Note: the PDK is modified. The flow below ran on ASAP7 with modified .lib files, in which the cells' delays, pin capacitances and power were randomly rescaled. The results are therefore not those of the original ASAP7. The other PDK files (.lef, .gds, wire RC) are unchanged.

--- config.mk ---
export PLATFORM = asap7
export DESIGN_NAME = parking_fee_fifo
export DESIGN_NICKNAME = d
export VERILOG_FILES = /design/src/rtl/parking_fee_fifo.sv
export SDC_FILE = /design/constraint.sdc
export NUM_CORES = 1
export LEC_CHECK = 0
export BUFFER_PORTS_ARGS = -buffer_cell BUFx2_ASAP7_75t_R
export CAP_MARGIN = 15
export CORE_UTILIZATION = 40
export CORNER = TC
export DETAILED_ROUTE_END_ITERATION = 7
export PLACE_DENSITY_LB_ADDON = 0.05
export SYNTH_ARGS = -nofsm -noshare
export SYNTH_HDL_FRONTEND = slang
export SYNTH_SLANG_ARGS = --single-unit
export TC_NLDM_LIB_FILES = /design/modified/asap7sc7p5t_AO_RVT_TT_nldm_211120.lib /design/modified/asap7sc7p5t_INVBUF_RVT_TT_nldm_220122.lib /design/modified/asap7sc7p5t_OA_RVT_TT_nldm_211120.lib /design/modified/asap7sc7p5t_SIMPLE_RVT_TT_nldm_211120.lib /design/modified/asap7sc7p5t_SEQ_RVT_TT_nldm_220123.lib
--- constraint.sdc ---
# times in ps, capacitances in fF
create_clock -name clk -period 2580 [get_ports clk]
set_clock_uncertainty 15 [all_clocks]
set_input_delay 516 -clock clk [delete_from_list [all_inputs] [get_ports clk]]
set_output_delay 516 -clock clk [all_outputs]
set_load 2 [all_outputs]
--- src/rtl/parking_fee_fifo.sv ---
// parking_fee_fifo: circular entry-timestamp FIFO with registered duration/fee on each accepted exit
module parking_fee_fifo #(
    parameter int TIME_WIDTH = 16,
    parameter int COST_WIDTH = 16,
    parameter int RATE_WIDTH = 8,
    parameter int DEPTH      = 8,
    parameter int MIN_FEE    = 0
) (
    input  logic                         clk,
    input  logic                         rst,
    input  logic                         entry,
    input  logic                         exit,
    input  logic [TIME_WIDTH-1:0]        global_time,
    input  logic [RATE_WIDTH-1:0]        rate,
    output logic [$clog2(DEPTH+1)-1:0]   occupancy,
    output logic                         full,
    output logic                         empty,
    output logic                         fee_valid,
    output logic [TIME_WIDTH-1:0]        duration,
    output logic [COST_WIDTH-1:0]        fee,
    output logic                         entry_rejected,
    output logic                         exit_rejected
);
    localparam int OW = $clog2(DEPTH+1);
    localparam int AW = $clog2(DEPTH);
    localparam int PW = TIME_WIDTH + RATE_WIDTH;
    localparam int XW = PW > COST_WIDTH ? PW : COST_WIDTH;
    localparam logic [PW-1:0] MIN_P = PW'(MIN_FEE);
    localparam logic [XW-1:0] COST_MAX = XW'({COST_WIDTH{1'b1}});

    logic [TIME_WIDTH-1:0] slot [DEPTH];
    logic [AW-1:0] head, tail, head_next, tail_next;
    logic [OW-1:0] occ_next;
    logic exit_acc, entry_acc;
    logic [TIME_WIDTH-1:0] d;
    logic [PW-1:0] p, q;
    logic [XW-1:0] qx;
    logic [COST_WIDTH-1:0] fee_next;

    always_comb begin
        exit_acc  = exit & ~empty;
        entry_acc = entry & (~full | exit_acc);
        head_next = head == AW'(DEPTH-1) ? '0 : head + AW'(1);
        tail_next = tail == AW'(DEPTH-1) ? '0 : tail + AW'(1);
        occ_next  = entry_acc == exit_acc ? occupancy : entry_acc ? occupancy + OW'(1) : occupancy - OW'(1);
        // modular subtraction makes a wrapped global_time come out right
        d         = global_time - slot[head];
        p         = {{RATE_WIDTH{1'b0}}, d} * {{TIME_WIDTH{1'b0}}, rate};
        q         = p < MIN_P ? MIN_P : p;
        qx        = XW'(q);
        fee_next  = qx > COST_MAX ? '1 : COST_WIDTH'(qx);
    end

    always_ff @(posedge clk) begin
        if (!rst && entry_acc) slot[tail] <= global_time;
    end

    always_ff @(posedge clk) begin
        if (rst) begin
            head           <= '0;
            tail           <= '0;
            occupancy      <= '0;
            full           <= 1'b0;
            empty          <= 1'b1;
            fee_valid      <= 1'b0;
            duration       <= '0;
            fee            <= '0;
            entry_rejected <= 1'b0;
            exit_rejected  <= 1'b0;
        end else begin
            if (entry_acc) tail <= tail_next;
            if (exit_acc) begin
                head     <= head_next;
                duration <= d;
                fee      <= fee_next;
            end
            occupancy      <= occ_next;
            full           <= occ_next == OW'(DEPTH);
            empty          <= occ_next == '0;
            fee_valid      <= exit_acc;
            entry_rejected <= entry & ~entry_acc;
            exit_rejected  <= exit & empty;
        end
    end
endmodule
--- asap7_excerpts/config.mk ---
# Excerpt of asap7/config.mk
# A value set with ?= is a default, which the design's own settings replace.
export DONT_USE_CELLS          = *x1p*_ASAP7* *xp*_ASAP7*
export DONT_USE_CELLS          += SDF* ICG*
export PLACE_DENSITY ?= 0.60
export MIN_ROUTING_LAYER       ?= M2
export MIN_CLK_ROUTING_LAYER   ?= M4
export MAX_ROUTING_LAYER       ?= M7
--- asap7_excerpts/tech.lef ---
# Excerpt of asap7/lef/asap7_tech_1x_201209.lef
LAYER M2
  TYPE ROUTING ;
  DIRECTION HORIZONTAL ;
  WIDTH 0.018 ;
  PITCH 0.045 0.036 ;
END M2
LAYER M3
  TYPE ROUTING ;
  DIRECTION VERTICAL ;
  PITCH 0.036 ;
  WIDTH 0.018 ;
END M3
LAYER M4
  TYPE ROUTING ;
  DIRECTION HORIZONTAL ;
  PITCH 0.048 ;
  WIDTH 0.024 ;
END M4
LAYER M5
  TYPE ROUTING ;
  DIRECTION VERTICAL ;
  PITCH 0.048 ;
  WIDTH 0.024 ;
END M5
LAYER M6
  TYPE ROUTING ;
  DIRECTION HORIZONTAL ;
  PITCH 0.064 ;
  WIDTH 0.032 ;
END M6
LAYER M7
  TYPE ROUTING ;
  DIRECTION VERTICAL ;
  PITCH 0.064 ;
  WIDTH 0.032 ;
  TYPE ROUTING ;
  DIRECTION VERTICAL ;
END M7
# Excerpt of asap7/lef/asap7sc7p5t_28_R_1x_220121a.lef
SITE asap7sc7p5t
  CLASS CORE ;
  SIZE 0.054 BY 0.270 ;
END asap7sc7p5t
--- asap7_excerpts/setRC.tcl ---
# Excerpt of asap7/setRC.tcl
# kohm/um and fF/um, for estimates until the routed wires are extracted.
set_layer_rc -layer M2 -resistance 4.62311E-02 -capacitance 1.84542E-01
set_layer_rc -layer M3 -resistance 3.63251E-02 -capacitance 1.53955E-01
set_layer_rc -layer M4 -resistance 2.03083E-02 -capacitance 1.89434E-01
set_layer_rc -layer M5 -resistance 1.93005E-02 -capacitance 1.71593E-01
set_layer_rc -layer M6 -resistance 1.18619E-02 -capacitance 1.76146E-01
set_layer_rc -layer M7 -resistance 1.25311E-02 -capacitance 1.47030E-01
set_wire_rc -signal -resistance 3.23151E-02 -capacitance 1.73323E-01
set_wire_rc -clock -resistance 5.13971E-02 -capacitance 1.44549E-01
--- asap7_excerpts/modified/cells.lib ---
/* modified .lib: these are not the original PDK's values */
/* Excerpt of the modified library that the flow read. It holds, for a selection of cell families,
   the type with the most total area after synthesis of run 1. Some cells of the worst setup path
   after synthesis of run 1 are included. Delay tables are given for some arcs of that path, cut to
   the rows and columns near its slews and loads. Of an arc's conditions, only those that set its
   delay on the path are kept. Further tables are examples, with their first few index points only.
   Units and nominal conditions, the same in each file, are given once. Everything else is left out.
   */
/* /design/modified/asap7sc7p5t_AO_RVT_TT_nldm_211120.lib (modified) */
library (asap7sc7p5t_AO_RVT_TT_nldm_211120) {
  delay_model : table_lookup;
  capacitive_load_unit (1,ff);
  leakage_power_unit : "1pW";
  time_unit : "1ps";
  voltage_unit : "1V";
  nom_voltage : 0.7;
  lu_table_template (delay_template_7x7_x1) {
    variable_1 : input_net_transition;
    variable_2 : total_output_net_capacitance;
  }
  cell (AO21x1_ASAP7_75t_R) {
    area : 0.08748;
    leakage_power () {
      value : 77.6531;
    }
    pin (Y) {
      direction : output;
      function : "(A1 * A2) + (B)";
      max_capacitance : 46.08;
      timing () {
        related_pin : "A2";
        timing_sense : positive_unate;
        timing_type : combinational;
        cell_fall (delay_template_7x7_x1) {
          index_1 ("10, 20, 40");
          index_2 ("0.72, 1.44");
          values ( \
            "27.0268, 31.0435", \
            "31.0403, 35.046", \
            "37.6072, 41.7849" \
          );
        }
      }
    }
    pin (A1) {
      direction : input;
      capacitance : 0.366977;
    }
    pin (A2) {
      direction : input;
      capacitance : 0.376213;
    }
    pin (B) {
      direction : input;
      capacitance : 0.376686;
    }
  }
}
/* /design/modified/asap7sc7p5t_INVBUF_RVT_TT_nldm_220122.lib (modified) */
library (asap7sc7p5t_INVBUF_RVT_TT_nldm_211120) {
  lu_table_template (delay_template_7x7_x1) {
    variable_1 : input_net_transition;
    variable_2 : total_output_net_capacitance;
  }
  power_lut_template (power_template_7x7_x1) {
    variable_1 : input_transition_time;
    variable_2 : total_output_net_capacitance;
  }
  cell (BUFx2_ASAP7_75t_R) {
    area : 0.0729;
    leakage_power () {
      value : 62.756;
    }
    pin (Y) {
      direction : output;
      function : "A";
      max_capacitance : 92.16;
      timing () {
        related_pin : "A";
        timing_sense : positive_unate;
        timing_type : combinational;
        cell_rise (delay_template_7x7_x1) {
          index_1 ("5, 10");
          index_2 ("2.88, 5.76");
          values ( \
            "29.5124, 38.2198", \
            "32.0016, 40.8685" \
          );
        }
      }
      internal_power () {
        related_pin : "A";
        rise_power (power_template_7x7_x1) {
          index_1 ("5, 10");
          index_2 ("1.44, 2.88, 5.76");
          values ( \
            "0.212027, 0.222167, 0.231323", \
            "0.207581, 0.216878, 0.227247" \
          );
        }
      }
    }
    pin (A) {
      direction : input;
      capacitance : 0.438109;
    }
  }
  cell (INVx1_ASAP7_75t_R) {
    area : 0.04374;
    leakage_power () {
      value : 40.927;
    }
    pin (Y) {
      direction : output;
      function : "!A";
      max_capacitance : 46.08;
      timing () {
        related_pin : "A";
        timing_sense : negative_unate;
        timing_type : combinational;
        cell_fall (delay_template_7x7_x1) {
          index_1 ("20, 40, 80");
          index_2 ("0.72, 1.44");
          values ( \
            "14.5528, 19.259", \
            "19.1074, 25.6645", \
            "24.9948, 34.1538" \
          );
        }
      }
    }
    pin (A) {
      direction : input;
      capacitance : 0.576533;
    }
  }
}
/* /design/modified/asap7sc7p5t_OA_RVT_TT_nldm_211120.lib (modified) */
library (asap7sc7p5t_OA_RVT_TT_nldm_211120) {
  lu_table_template (delay_template_7x7_x1) {
    variable_1 : input_net_transition;
    variable_2 : total_output_net_capacitance;
  }
  cell (OA21x2_ASAP7_75t_R) {
    area : 0.10206;
    leakage_power () {
      value : 108.471;
    }
    pin (Y) {
      direction : output;
      function : "(A1 * B) + (A2 * B)";
      max_capacitance : 92.16;
      timing () {
        related_pin : "A2";
        timing_sense : positive_unate;
        timing_type : combinational;
        cell_fall (delay_template_7x7_x1) {
          index_1 ("5, 10, 20");
          index_2 ("1.44, 2.88");
          values ( \
            "38.2369, 43.7967", \
            "40.4316, 46.0095", \
            "45.5041, 51.0798" \
          );
        }
      }
    }
    pin (A1) {
      direction : input;
      capacitance : 0.404919;
    }
    pin (A2) {
      direction : input;
      capacitance : 0.42697;
    }
    pin (B) {
      direction : input;
      capacitance : 0.418037;
    }
  }
}
/* /design/modified/asap7sc7p5t_SIMPLE_RVT_TT_nldm_211120.lib (modified) */
library (asap7sc7p5t_SIMPLE_RVT_TT_nldm_211120) {
  lu_table_template (delay_template_7x7_x1) {
    variable_1 : input_net_transition;
    variable_2 : total_output_net_capacitance;
  }
  power_lut_template (power_template_7x7_x1) {
    variable_1 : input_transition_time;
    variable_2 : total_output_net_capacitance;
  }
  cell (AND2x2_ASAP7_75t_R) {
    area : 0.08748;
    leakage_power () {
      value : 70.3994;
    }
    pin (Y) {
      direction : output;
      function : "(A * B)";
      max_capacitance : 92.16;
      timing () {
        related_pin : "A";
        timing_sense : positive_unate;
        timing_type : combinational;
        cell_rise (delay_template_7x7_x1) {
          index_1 ("5, 10");
          index_2 ("1.44, 2.88");
          values ( \
            "20.9951, 24.8666", \
            "22.3038, 26.1636" \
          );
        }
      }
    }
    pin (A) {
      direction : input;
      capacitance : 0.454326;
    }
    pin (B) {
      direction : input;
      capacitance : 0.494743;
    }
  }
  cell (FAx1_ASAP7_75t_R) {
    area : 0.20412;
    leakage_power () {
      value : 97.6069;
    }
    pin (CON) {
      direction : output;
      function : "(!A * !B) + (!A * !CI) + (!B * !CI)";
      max_capacitance : 46.08;
      timing () {
        related_pin : "B";
        timing_sense : negative_unate;
        timing_type : combinational;
        when : "(!A * CI)";
        cell_rise (delay_template_7x7_x1) {
          index_1 ("10, 20, 40");
          index_2 ("0.72, 1.44");
          values ( \
            "30.8452, 39.0102", \
            "35.2397, 43.4815", \
            "43.9557, 52.3445" \
          );
        }
      }
      internal_power () {
        related_pin : "CI";
        when : "(!A * B)";
        rise_power (power_template_7x7_x1) {
          index_1 ("5, 10, 20");
          index_2 ("0.72, 1.44, 2.88");
          values ( \
            "0.231725, 0.232625, 0.233477", \
            "0.230086, 0.230878, 0.231926", \
            "0.225084, 0.227487, 0.228973" \
          );
        }
      }
    }
    pin (SN) {
      direction : output;
      function : "(A * B * !CI) + (A * !B * CI) + (!A * B * CI) + (!A * !B * !CI)";
      max_capacitance : 46.08;
    }
    pin (A) {
      direction : input;
      capacitance : 1.77215;
    }
    pin (B) {
      direction : input;
      capacitance : 1.93681;
    }
    pin (CI) {
      direction : input;
      capacitance : 1.44963;
    }
  }
  cell (NAND2x1_ASAP7_75t_R) {
    area : 0.08748;
    leakage_power () {
      value : 77.5502;
    }
    pin (Y) {
      direction : output;
      function : "(!A) + (!B)";
      max_capacitance : 46.08;
      timing () {
        related_pin : "A";
        timing_sense : negative_unate;
        timing_type : combinational;
        cell_rise (delay_template_7x7_x1) {
          index_1 ("5, 10, 20");
          index_2 ("0.72, 1.44");
          values ( \
            "16.6034, 21.3461", \
            "19.348, 24.2464", \
            "25.2011, 30.0072" \
          );
        }
      }
    }
    pin (A) {
      direction : input;
      capacitance : 0.940674;
    }
    pin (B) {
      direction : input;
      capacitance : 0.940814;
    }
  }
  cell (NOR2x1_ASAP7_75t_R) {
    area : 0.08748;
    leakage_power () {
      value : 67.2915;
    }
    pin (Y) {
      direction : output;
      function : "(!A * !B)";
      max_capacitance : 46.08;
      timing () {
        related_pin : "A";
        timing_sense : negative_unate;
        timing_type : combinational;
        cell_rise (delay_template_7x7_x1) {
          index_1 ("5, 10");
          index_2 ("0.72, 1.44");
          values ( \
            "11.4902, 14.9637", \
            "13.3517, 16.8526" \
          );
        }
      }
    }
    pin (A) {
      direction : input;
      capacitance : 0.791074;
    }
    pin (B) {
      direction : input;
      capacitance : 0.803572;
    }
  }
  cell (OR2x2_ASAP7_75t_R) {
    area : 0.08748;
    leakage_power () {
      value : 124.654;
    }
    pin (Y) {
      direction : output;
      function : "(A) + (B)";
      max_capacitance : 92.16;
    }
    pin (A) {
      direction : input;
      capacitance : 0.374971;
    }
    pin (B) {
      direction : input;
      capacitance : 0.385365;
    }
  }
  cell (OR5x1_ASAP7_75t_R) {
    area : 0.11664;
    pin (Y) {
      direction : output;
      function : "(A) + (B) + (C) + (D) + (E)";
      max_capacitance : 46.08;
      timing () {
        related_pin : "E";
        timing_sense : positive_unate;
        timing_type : combinational;
        cell_fall (delay_template_7x7_x1) {
          index_1 ("5, 10, 20");
          index_2 ("0.72, 1.44");
          values ( \
            "54.5138, 59.983", \
            "55.8361, 61.2612", \
            "58.0978, 63.5291" \
          );
        }
      }
    }
    pin (A) {
      direction : input;
      capacitance : 0.382329;
    }
    pin (B) {
      direction : input;
      capacitance : 0.347554;
    }
    pin (C) {
      direction : input;
      capacitance : 0.346324;
    }
    pin (D) {
      direction : input;
      capacitance : 0.346791;
    }
    pin (E) {
      direction : input;
      capacitance : 0.374399;
    }
  }
  cell (XNOR2x2_ASAP7_75t_R) {
    area : 0.16038;
    leakage_power () {
      value : 177.403;
    }
    pin (Y) {
      direction : output;
      function : "(A * B) + (!A * !B)";
      max_capacitance : 92.16;
    }
    pin (A) {
      direction : input;
      capacitance : 0.836483;
    }
    pin (B) {
      direction : input;
      capacitance : 0.808699;
    }
  }
  cell (XOR2x2_ASAP7_75t_R) {
    area : 0.16038;
    pin (Y) {
      direction : output;
      function : "(A * !B) + (!A * B)";
      max_capacitance : 92.16;
      timing () {
        related_pin : "B";
        timing_sense : positive_unate;
        timing_type : combinational;
        when : "!A";
        cell_fall (delay_template_7x7_x1) {
          index_1 ("20, 40, 80");
          index_2 ("1.44, 2.88");
          values ( \
            "53.6324, 60.0389", \
            "62.3047, 68.7321", \
            "75.8767, 82.6565" \
          );
        }
      }
    }
    pin (A) {
      direction : input;
      capacitance : 0.79192;
    }
    pin (B) {
      direction : input;
      capacitance : 0.835947;
    }
  }
}
/* /design/modified/asap7sc7p5t_SEQ_RVT_TT_nldm_220123.lib (modified) */
library (asap7sc7p5t_SEQ_RVT_TT_nldm_220123) {
  lu_table_template (delay_template_7x7) {
    variable_1 : input_net_transition;
    variable_2 : total_output_net_capacitance;
  }
  power_lut_template (passive_power_template_7x1) {
    variable_1 : input_transition_time;
  }
  cell (DFFHQNx1_ASAP7_75t_R) {
    area : 0.2916;
    leakage_power () {
      value : 133.247;
    }
    pin (QN) {
      direction : output;
      function : "IQN";
      max_capacitance : 46.08;
      timing () {
        related_pin : "CLK";
        timing_sense : non_unate;
        timing_type : rising_edge;
        cell_rise (delay_template_7x7) {
          index_1 ("5, 10, 20");
          index_2 ("0.72, 1.44, 2.88");
          values ( \
            "58.1381, 64.1805, 74.0217", \
            "60.278, 66.3272, 76.1705", \
            "64.3183, 70.3693, 80.2114" \
          );
        }
      }
    }
    pin (CLK) {
      direction : input;
      capacitance : 0.346557;
      internal_power () {
        when : "(!D * !QN)";
        fall_power (passive_power_template_7x1) {
          index_1 ("5, 10, 20");
          values ( \
            "0.579575, 0.576109, 0.570151" \
          );
        }
      }
    }
    pin (D) {
      direction : input;
      capacitance : 0.40794;
    }
    ff (IQN,IQNN) {
      clocked_on : "CLK";
      next_state : "!D";
    }
  }
}
(results with the modified .lib)
== Word level (Yosys, flattened, before mapping) ==
Memory sizes are Yosys's and may differ from the RTL's. A register that Yosys moved wholly into a read port is not among the register bits.
Cells that the tools add are included.

* Reductions and logical operators: 3
* Order comparisons: 1
* Equality and inequality tests: 4
* $add $sub $neg: 5
* Multiplexer cells: 9
* Multiply operators: 1
* Bitwise operators: 8

{| class="wikitable"
|+ Operator list
! cell !! count
|-
| > comparator 24 x 16 -> 1 bit, second input constant || 1
|-
| multiplier 16 x 8 -> 24 bit || 1
|-
| two-way mux 16 bit || 1
|-
| subtractor 16 bit || 1
|-
| two-way mux 3 bit || 4
|-
| two-way mux 4 bit || 2
|-
| adder 3 x 1 -> 3 bit, second input constant || 2
|-
| == test 3 bit, second input constant || 2
|-
| adder 4 x 1 -> 4 bit, second input constant || 1
|-
| AND 1 bit || 4
|-
| == test 4 bit, second input constant || 1
|-
| logical NOT 4 bit || 1
|-
| subtractor 4 x 1 -> 4 bit, second input constant || 1
|-
| NOT 1 bit || 3
|-
| two-way mux 1 bit || 2
|-
| == test 1 bit || 1
|-
| logical AND 1 bit || 1
|-
| logical NOT 1 bit || 1
|-
| OR 1 bit || 1
|}

* Input bits: 28
* Logic and storage cells: 42
* Output and inout bits: 41
* Memories: 1
* Flip-flop bits (word level): 47
* RAM bits: 128

{| class="wikitable"
|+ Memories
! name !! words !! bits a word !! rd ports !! clocked after Yosys merged registers in !! wr ports !! RTL line !! source
|-
| slot || 8 || 16 || 1 || 1 || 1 || 31 || <nowiki>logic [TIME_WIDTH-1:0] slot [DEPTH];</nowiki>
|}

== Logic depth before layout (Yosys ltp) ==
Gate-level depths: netlist of run 1.

* Depth in word-level cells: 7
* Depth in mapped cells: 38
* Mapped depth without buffers: 33

== Worst setup path after synthesis of run 1 ==
Ideal clock, no wire load.

* Path kind: input to register
* From: input port global_time[0]
* To: register fee[10]
* Path buffers: 4
* Data arrival time: 2028.7 ps
* Stages on the path: 35
* Data required time: 2555.5 ps
* Slack: 526.9 ps
* Setup time: 9.5 ps
* Cell sequence: BUFx2 > INVx1 > OA21x2 > BUFx3 > FAx1 > INVx1 > OA31x2 > OA21x2 > OA21x2 > OR2x2 > OA21x2 > XOR2x2 > AND2x2 > FAx1 > INVx1 > FAx1 > INVx1 > FAx1 > INVx1 > FAx1 > XNOR2x2 > AO21x1 > OA222x2 > OA21x2 > OR3x1 > AO21x1 > AO22x1 > OA21x2 > OA22x2 > XOR2x2 > OR4x1 > OR5x1 > BUFx6f > BUFx12f > OA31x2

* Cells in the longest elaborated chain, start to end: 4

{| class="wikitable"
|+ RTL lines
! what !! RTL line !! source
|-
| start, declared || 13 || <nowiki>input logic [TIME_WIDTH-1:0] global_time,</nowiki>
|-
| subtractor 16 bit (*) || 47 || <nowiki>d = global_time - slot[head];</nowiki>
|-
| multiplier 16 x 8 -> 24 bit (*) || 48 || <nowiki>p = {{RATE_WIDTH{1'b0}}, d} * {{TIME_WIDTH{1'b0}}, rate};</nowiki>
|-
| > comparator 24 x 16 -> 1 bit || 51 || <nowiki>fee_next = qx > COST_MAX ? '1 : COST_WIDTH'(qx);</nowiki>
|-
| two-way mux 16 bit (*) || 51 ||
|-
| end signal, assigned || 75 || <nowiki>fee <= fee_next;</nowiki>
|-
| end, declared || 20 || <nowiki>output logic [COST_WIDTH-1:0] fee,</nowiki>
|}

Mark *: on every way between the ends. The rest lies on a longest branch, timed or not.
A chain may end at the register's enable or synchronous reset.

== Worst setup path after layout of run 1 ==
* From: input port global_time[0]
* To: register fee[4]

The elaborated chain is that of the path after synthesis.

== Use of the excerpt's cells after synthesis of run 1 ==
{| class="wikitable"
|+ Instances and area
! cell type !! count !! total area (um^2)
|-
| DFFHQNx1 || 178 || 51.905
|-
| FAx1 || 80 || 16.330
|-
| BUFx2 || 219 || 15.965
|-
| NAND2x1 || 160 || 13.997
|-
| AND2x2 || 146 || 12.772
|-
| AO21x1 || 131 || 11.460
|-
| NOR2x1 || 120 || 10.498
|-
| XNOR2x2 || 59 || 9.462
|-
| INVx1 || 200 || 8.748
|-
| OA21x2 || 80 || 8.165
|-
| XOR2x2 || 26 || 4.170
|-
| OR2x2 || 23 || 2.012
|-
| OR5x1 || 3 || 0.350
|-
| other types (27) || 256 || 33.490
|-
| all cells || 1681 || 199.323
|}

== Worst setup path after synthesis of run 1, arc by arc ==
Ideal clock, no wire load.

* Path kind: input to register
* Arrival at the input port: 516.0 ps

{| class="wikitable"
|+ Arc by arc
! cell type !! timing arc !! transitions !! input slew (ps) !! output load (fF) !! arc delay (ps) !! arrival at the output (ps)
|-
| BUFx2 || A to Y || rise to rise || 0.0 || 4.41 || 31.6 || 547.6
|-
| INVx1 || A to Y || rise to fall || 33.4 || 0.41 || 15.1 || 562.6
|-
| OA21x2 || B to Y || fall to fall || 15.9 || 0.52 || 30.4 || 593.1
|-
| BUFx3 || A to Y || fall to fall || 13.3 || 3.03 || 31.7 || 624.7
|-
| FAx1 || B to CON || fall to rise || 16.8 || 1.41 || 41.7 || 666.4
|-
| INVx1 || A to Y || rise to fall || 64.2 || 0.36 || 18.6 || 685.0
|-
| OA31x2 || B1 to Y || fall to fall || 22.0 || 0.43 || 47.9 || 732.9
|-
| OA21x2 || A2 to Y || fall to fall || 16.1 || 0.79 || 41.0 || 773.9
|-
| OA21x2 || A1 to Y || fall to fall || 14.8 || 1.62 || 43.1 || 817.0
|-
| OR2x2 || B to Y || fall to fall || 19.3 || 0.92 || 31.0 || 848.0
|-
| OA21x2 || A2 to Y || fall to fall || 11.4 || 1.63 || 41.9 || 889.9
|-
| XOR2x2 || B to Y || fall to rise || 19.6 || 4.78 || 80.8 || 970.8
|-
| [14 not listed] || - || - || - || - || - || -
|-
| OA21x2 || B to Y || fall to fall || 19.0 || 0.81 || 33.2 || 1584.6
|-
| OR3x1 || A to Y || fall to fall || 15.2 || 1.32 || 37.5 || 1622.1
|-
| AO21x1 || A2 to Y || fall to fall || 19.2 || 0.28 || 28.3 || 1650.3
|-
| AO22x1 || B2 to Y || fall to fall || 9.5 || 2.16 || 41.7 || 1692.0
|-
| OA21x2 || A1 to Y || fall to fall || 28.3 || 0.37 || 43.4 || 1735.4
|-
| OA22x2 || B1 to Y || fall to fall || 12.9 || 1.23 || 44.5 || 1779.9
|-
| XOR2x2 || B to Y || fall to fall || 20.3 || 0.44 || 49.3 || 1829.2
|-
| OR4x1 || A to Y || fall to fall || 15.2 || 0.37 || 38.1 || 1867.3
|-
| OR5x1 || E to Y || fall to fall || 14.0 || 0.99 || 58.7 || 1926.1
|-
| BUFx6f || A to Y || fall to fall || 21.8 || 5.80 || 34.7 || 1960.7
|-
| BUFx12f || A to Y || fall to fall || 16.6 || 6.98 || 30.1 || 1990.9
|-
| OA31x2 || A2 to Y || fall to fall || 13.6 || 0.41 || 37.8 || 2028.7
|}

* Data arrival time: 2028.7 ps
* Data required time: 2555.5 ps
* Slack: 526.9 ps

(results with the modified .lib)
==> results of run 1 <==
cells by family after synthesis:
logic type	after synthesis	share of synthesized area
AO/OA/AOI/OAI	346	0.197
XOR/XNOR	86	0.0693
adder cells (fa/ha/maj)	105	0.0984
flip-flops	178	0.260
buffers and inverters	439	0.137
AND/OR/NAND/NOR	527	0.237
synth_stat cells, types with 2 or more instances:
cell / count
AO221x1: 3
AO211x2: 10
AOI211x1: 3
BUFx2: 219
OA31x2: 17
AND4x1: 5
BUFx3: 7
DFFHQNx1: 178
OA21x2: 80
BUFx12f: 3
OA211x2: 52
OR2x2: 23
NOR2x1: 120
OR4x1: 9
BUFx6f: 6
BUFx4f: 2
FAx1: 80
AO33x2: 13
NAND3x1: 5
AO22x1: 3
OAI21x1: 17
OA22x2: 6
AND3x1: 27
AO21x1: 131
NAND2x1: 160
MAJx2: 25
OR5x1: 3
XOR2x2: 26
XNOR2x2: 59
AND2x2: 146
OR3x1: 22
INVx1: 200
AOI21x1: 7
NOR3x1: 7
OA222x2: 2
critical path, delay by kind of cell:
family                   cells  cell delay (ps)
AO/OA/AOI/OAI               12              531
adder cells (fa/ha/maj)      6              406
AND/OR/NAND/NOR              5              259
XOR/XNOR                     3              225
buffers and inverters        6              168
sequential cells by signal (all words and copies together), names as in the netlist, named ones only:
signal          cells
exit_rejected       1
fee_valid           1
occupancy           4
duration           16
fee                16
head                3
tail                3
full                1
entry_rejected      1
empty               1
slot              128
layout make-up:
type / instances / area (um^2) / share of cell area
Multi-Input combinational cell: 1064 / 120 / 0.604
Sequential cell: 178 / 51.9 / 0.261
Inverter: 202 / 8.91 / 0.0448
Timing Repair Buffer: 80 / 6.01 / 0.0302
Clock buffer: 21 / 5.86 / 0.0295
Tap cell: 164 / 4.78 / 0.0241
Clock inverter: 11 / 1.18 / 0.00594
metrics by stage:
step / hold WS [ps] / util
2_1_floorplan: 67.6 / -
3_3_place_gp: 69.4 / 0.389
3_5_place_dp: 71.3 / 0.389
4_1_cts: 72.0 / 0.403
5_1_grt: 76.5 / 0.403
6_report: 71.2 / 0.403
metal layers:
layer | up-vias | part of all wire | wire (um) | global-route usage
M5 | 0 | 0.019 | 76 | 0.0158
M6 | 0 | 0 | 0 | 0
M7 | - | 0 | 0 | 0
M4 | 62 | 0.046 | 182 | 0.0223
M1 | 4793 | - | - | -
M2 | 6941 | 0.44 | 1740 | 0.196
M3 | 353 | 0.50 | 1980 | 0.175
how the worst max path moves through the flow:
| stage | start | cells after the start | to | slack, ps |
|---|---|---|---|---|
| floorplan | global_time[0] | 35 | fee[10] | 527 |
| global placement | global_time[0] | 32 | fee[0] | 435 |
| detailed placement | global_time[0] | 32 | fee[0] | 420 |
| CTS | global_time[0] | 32 | fee[4] | 533 |
| global route | register | 33 | fee[0] | 457 |
| finish | global_time[0] | 32 | fee[4] | 548 |
==> reports/qor.yml, run 1 <==
synth:
  yosysUniqueCellTypes: 40
  syn_nets: 1789
  synth_area_leaders: "DFFHQNx1 (26%), FAx1 (8.2%), BUFx2 (8.0%)"
  yosysSeqAreaShare: 0.260
  yosys_most_used_dff: "DFFHQNx1"
  yosys_warnings: 1
  synthArstFlopShare: 0
  synth_area_leader_cell: "DFFHQNx1"
  synth_cells: 1681
  synth_area_um2: 199
  synth_seq_cells: 178
  yosysTopAreaCellShare: 0.260
  avgSynthCellArea_um2: 0.119
clock_tree:
  cts_root_buf: "BUFx8"
  tritoncts: "built"
  cts.repair.resized: 0
  cts_buffers: 17
  clk_pin_slew_ps: 19
  hold_buffers: 0
  worstSkewPairLatency_ps: 119
  post-cts-setup-buffers: 0
  clockBufferDepth: 2
  cts.sinks: 178
  htreeDepth: 4
worst_hold_path:
  min_path_cells: 2
  hold_start: "full"
  min_path_type: "register to register"
  hold_path_end: "entry_rejected"
place:
  io_buffers: 68
  place_hpwl_um: 2840
  pre_cts_ws_ps: 420
  dpl.cell_count: 1688
  globalplace.congestion: 0.548
  dpl_cell_area_um2: 192
timing:
  tightest_slew_ps: 210
  timing_hold_violations_final: 0
  rsz0062_at_grt: "false"
  setup_slack_ps: 548
  final.setup.tns_ps: 0
  maxSlewHeadroom: 0.343
  fin_crit_sh: 0.788
  fmax_mhz: 492
  setup_viol: 0
  min_period_ps: 2032
  drv_slew: 0
worst_setup_path:
  rr_worst_depth: 33
  cp.required_ps: 2666
  path_max_fanout: 16
  cp.arrival_ps: 2119
  slowest_stage: "FAx1"
  path_class: "input pin to register"
  regToRegSetupSlack_ps: 557
  critPathMaxStageDelay_ps: 124
  critPathLaunchType: "input pin"
  cp-end-kind: "register"
  reg2reg_to: "fee[4]"
finish:
  diodes: 0
  final_cells: 1720
  syn_to_final_growth_pct: -0.300
  mostFrequentLayoutCells: "INVx1 (199), DFFHQNx1 (177), NAND2x1 (160), AND2x2 (146), AO21x1 (131)"
  fin_area_um2: 199
  final_common_cell: "INVx1"
  drive_gt1_frac: 0.370
  n_fill_cell: 2537
  finalNetCount: 1651
route:
  viasPerCell: 7.06
  dr.pass1.iters: 4
  wl_per_cell_um: 2.32
  drt-total-wl_um: 3980
  drtAntennaViolNets: 0
  drtIter0Drc: 233
  route.detailed.drc: 0
  via_count: 12149
run_status:
  outcome: "complete, no violations"
die:
  die_w_um: 24.3
  dieArea_um2: 592
  initial_core_util: 0.405
  core_um2: 493
  rows: 82
  dieHeight_um: 24.3
  io_pins: 69
run:
  maxCapViolCount: 0
global_route:
  grtUsageTotal: 0.0843
  grt_pass1_vias: 11528
  grt_pass1_wl_um: 6190
  grt_overflow: 0
  grt_max_degree: 49
Power of run 1 is not shown: default switching activity piles up to over one toggle a cycle in this logic, so the estimate is an artifact.
==> run 2, diff against run 1 <==
clock period = 1670 ps   (was 2580 ps; I/O delays follow)
(results with the modified .lib)
==> run 2 against run 1 <==
Compared with the run above:
- the flow now finishes with violations (setup timing)
- cell area rose by 8.9%
- non-clock buffer count rose by 188
- cell count grew 11%
- global-route usage grew 0.46 points
- sequential share of layout area fell by 2.1 points
- critical path depth unchanged
- worst hold slack got worse by 5.1 ps
- sequential cell count did not move
- critical path type unchanged
- largest cell class unchanged
- highest routed layer unchanged
==> reports/qor.yml, run 2 (synthesis results as in run 1) <==
worst_setup_path:
  path_class: "input pin to register"  # unchanged
  cp.arrival_ps: 1778  # was 2119 ps
  cp.required_ps: 1752  # was 2666 ps
  critPathMaxStageDelay_ps: 96  # was 124 ps
  reg2reg_to: "fee[1]"  # was fee[4]
  startpoint: "global_time[0]"  # unchanged
  crit_end: "fee[1]"  # was fee[4]
  cp-end-kind: "register"  # unchanged
  path_max_fanout: 16  # unchanged
  rr_worst_depth: 32  # was 33
  critPathLaunchType: "input pin"  # unchanged
  slowest_stage: "FAx1"  # unchanged
  regToRegSetupSlack_ps: -23  # was 557 ps
  crit_top_cell: "FAx1"
clock_tree:
  hold_buffers: 0  # unchanged
  cts_root_buf: "BUFx8"  # unchanged
  cts_buffers: 17  # unchanged
  cts.sinks: 178  # unchanged
  clk_pin_slew_ps: 20  # was 19 ps
  worstSkewPairLatency_ps: 119  # about the same
  clockBufferDepth: 2  # unchanged
  tritoncts: "built"  # unchanged
  htreeDepth: 4  # unchanged
finish:
  regMostFlops: "slot"  # unchanged
  diodes: 0  # unchanged
  drive_gt1_frac: 0.440  # was 0.370
  final_common_cell: "INVx1"  # unchanged
  mostFrequentLayoutCells: "INVx1 (199), BUFx3 (188), DFFHQNx1 (177), NAND2x1 (159), AND2x2 (146)"  # was INVx1 (199), DFFHQNx1 (177), NAND2x1 (160), AND2x2 (146), AO21x1 (131)
  largest_reg_flops: 128  # unchanged
  final_cells: 1909  # was 1,720
  reg.largest.list: "slot (128), duration (16), fee (16)"  # unchanged
  syn_to_final_growth_pct: 8.61  # was -0.300%
  finalNetCount: 1840  # was 1,651
timing:
  setup_viol: 16  # was 0
  drv_slew: 0  # unchanged
  tightest_slew_ps: 168  # was 210 ps
  rsz0062_at_grt: "true"  # was false
  min_period_ps: 1696
  fin_crit_sh: 1.02
  maxSlewHeadroom: 0.475  # was 0.343
  setup_slack_ps: -25.8  # was 548 ps
  timing_hold_violations_final: 0  # unchanged
  fmax_mhz: 590
run_status:
  outcome: "finished, violations left"  # was complete, no violations
  violations: "setup timing"
die:
  dieArea_um2: 592  # unchanged
  die_w_um: 24.3  # unchanged
  core_um2: 493  # unchanged
  io_pins: 69  # unchanged
  dieHeight_um: 24.3  # unchanged
  rows: 82  # unchanged
  initial_core_util: 0.405  # unchanged
global_route:
  grt_pass1_wl_um: 6470  # was 6190 um
  grt_max_degree: 37  # was 49
  grt_overflow: 0  # unchanged
  grtUsageTotal: 0.0890  # was 0.0843
  grt_pass1_vias: 12011  # was 11,528
route:
  via_count: 12853  # was 12,149
  drtAntennaViolNets: 0  # unchanged
  drtIter0Drc: 169  # was 233
  drt-total-wl_um: 4210  # was 3980 um
  wl_per_cell_um: 2.21  # was 2.32 um
  dr.pass1.iters: 3  # was 4
  route.detailed.drc: 0  # unchanged
  viasPerCell: 6.73  # was 7.06
place:
  place_hpwl_um: 3150  # was 2840 um
  dpl.cell_count: 1871  # was 1,688
  io_buffers: 68  # unchanged
  globalplace.congestion: 0.559  # was 0.548
run:
  maxCapViolCount: 0  # unchanged
worst_hold_path:
  hold_start: "head[0]"  # was full
  min_path_type: "register to register"  # unchanged
-- run 2: stage by stage --
step                hold WS (ps)  worst slack (ps)  TNS, ps  cell area (um^2)   util
detailed placement          70.5              -202    -3202               208  0.423
finish                      66.1             -25.8     -360               216  0.439
global placement            70.3              -193    -3060               208  0.423
floorplan                   67.6              -152    -2252               200      -
global route                73.1             -84.9    -1313               216  0.439
CTS                         65.1             -27.0     -395               216  0.439
-- run 2: area by class of cell --
cell class / instances / area, um^2
Fill cell: 2546 / 276
Multi-Input combinational cell: 1065 / 120
Clock buffer: 20 / 5.89
Inverter: 202 / 8.95
Clock inverter: 12 / 1.52
Sequential cell: 178 / 51.9
Tap cell: 164 / 4.78
Timing Repair Buffer: 268 / 23.2
-- run 2: layer usage --
| metal | wire (um) | vias up | global-route usage |
|---|---|---|---|
| M7 | 0 | - | 0 |
| M2 | 1830 | 7234 | 0.207 |
| M1 | - | 5172 | - |
| M4 | 208 | 59 | 0.0204 |
| M5 | 74 | 0 | 0.0195 |
| M6 | 0 | 0 | 0 |
| M3 | 2100 | 388 | 0.185 |
-- run 2: worst min path at each step --
stage / to / depth (start not counted)
6_report: register / 2
5_1_grt: entry_rejected / 2
4_1_cts: register / 2
3_5_place_dp: entry_rejected / 2
3_3_place_gp: head[1] / 2
2_1_floorplan: register / 2
-- run 2: critical path, delay by kind of cell --
family          cells  cell delay (ps)
buf+inv             7              212
simple gates        7              243
xor+xnor            3              210
fa+ha+maj           5              354
compound gates     10              415
-- run 2: timing repair --
item,4_1_cts,5_1_grt
setup buffers,4,1
cloned,1,0
pin swaps,12,2
setup endpoints to repair,16,16
gates resized for setup,6,1
Power of run 2 is left out for the same reason.
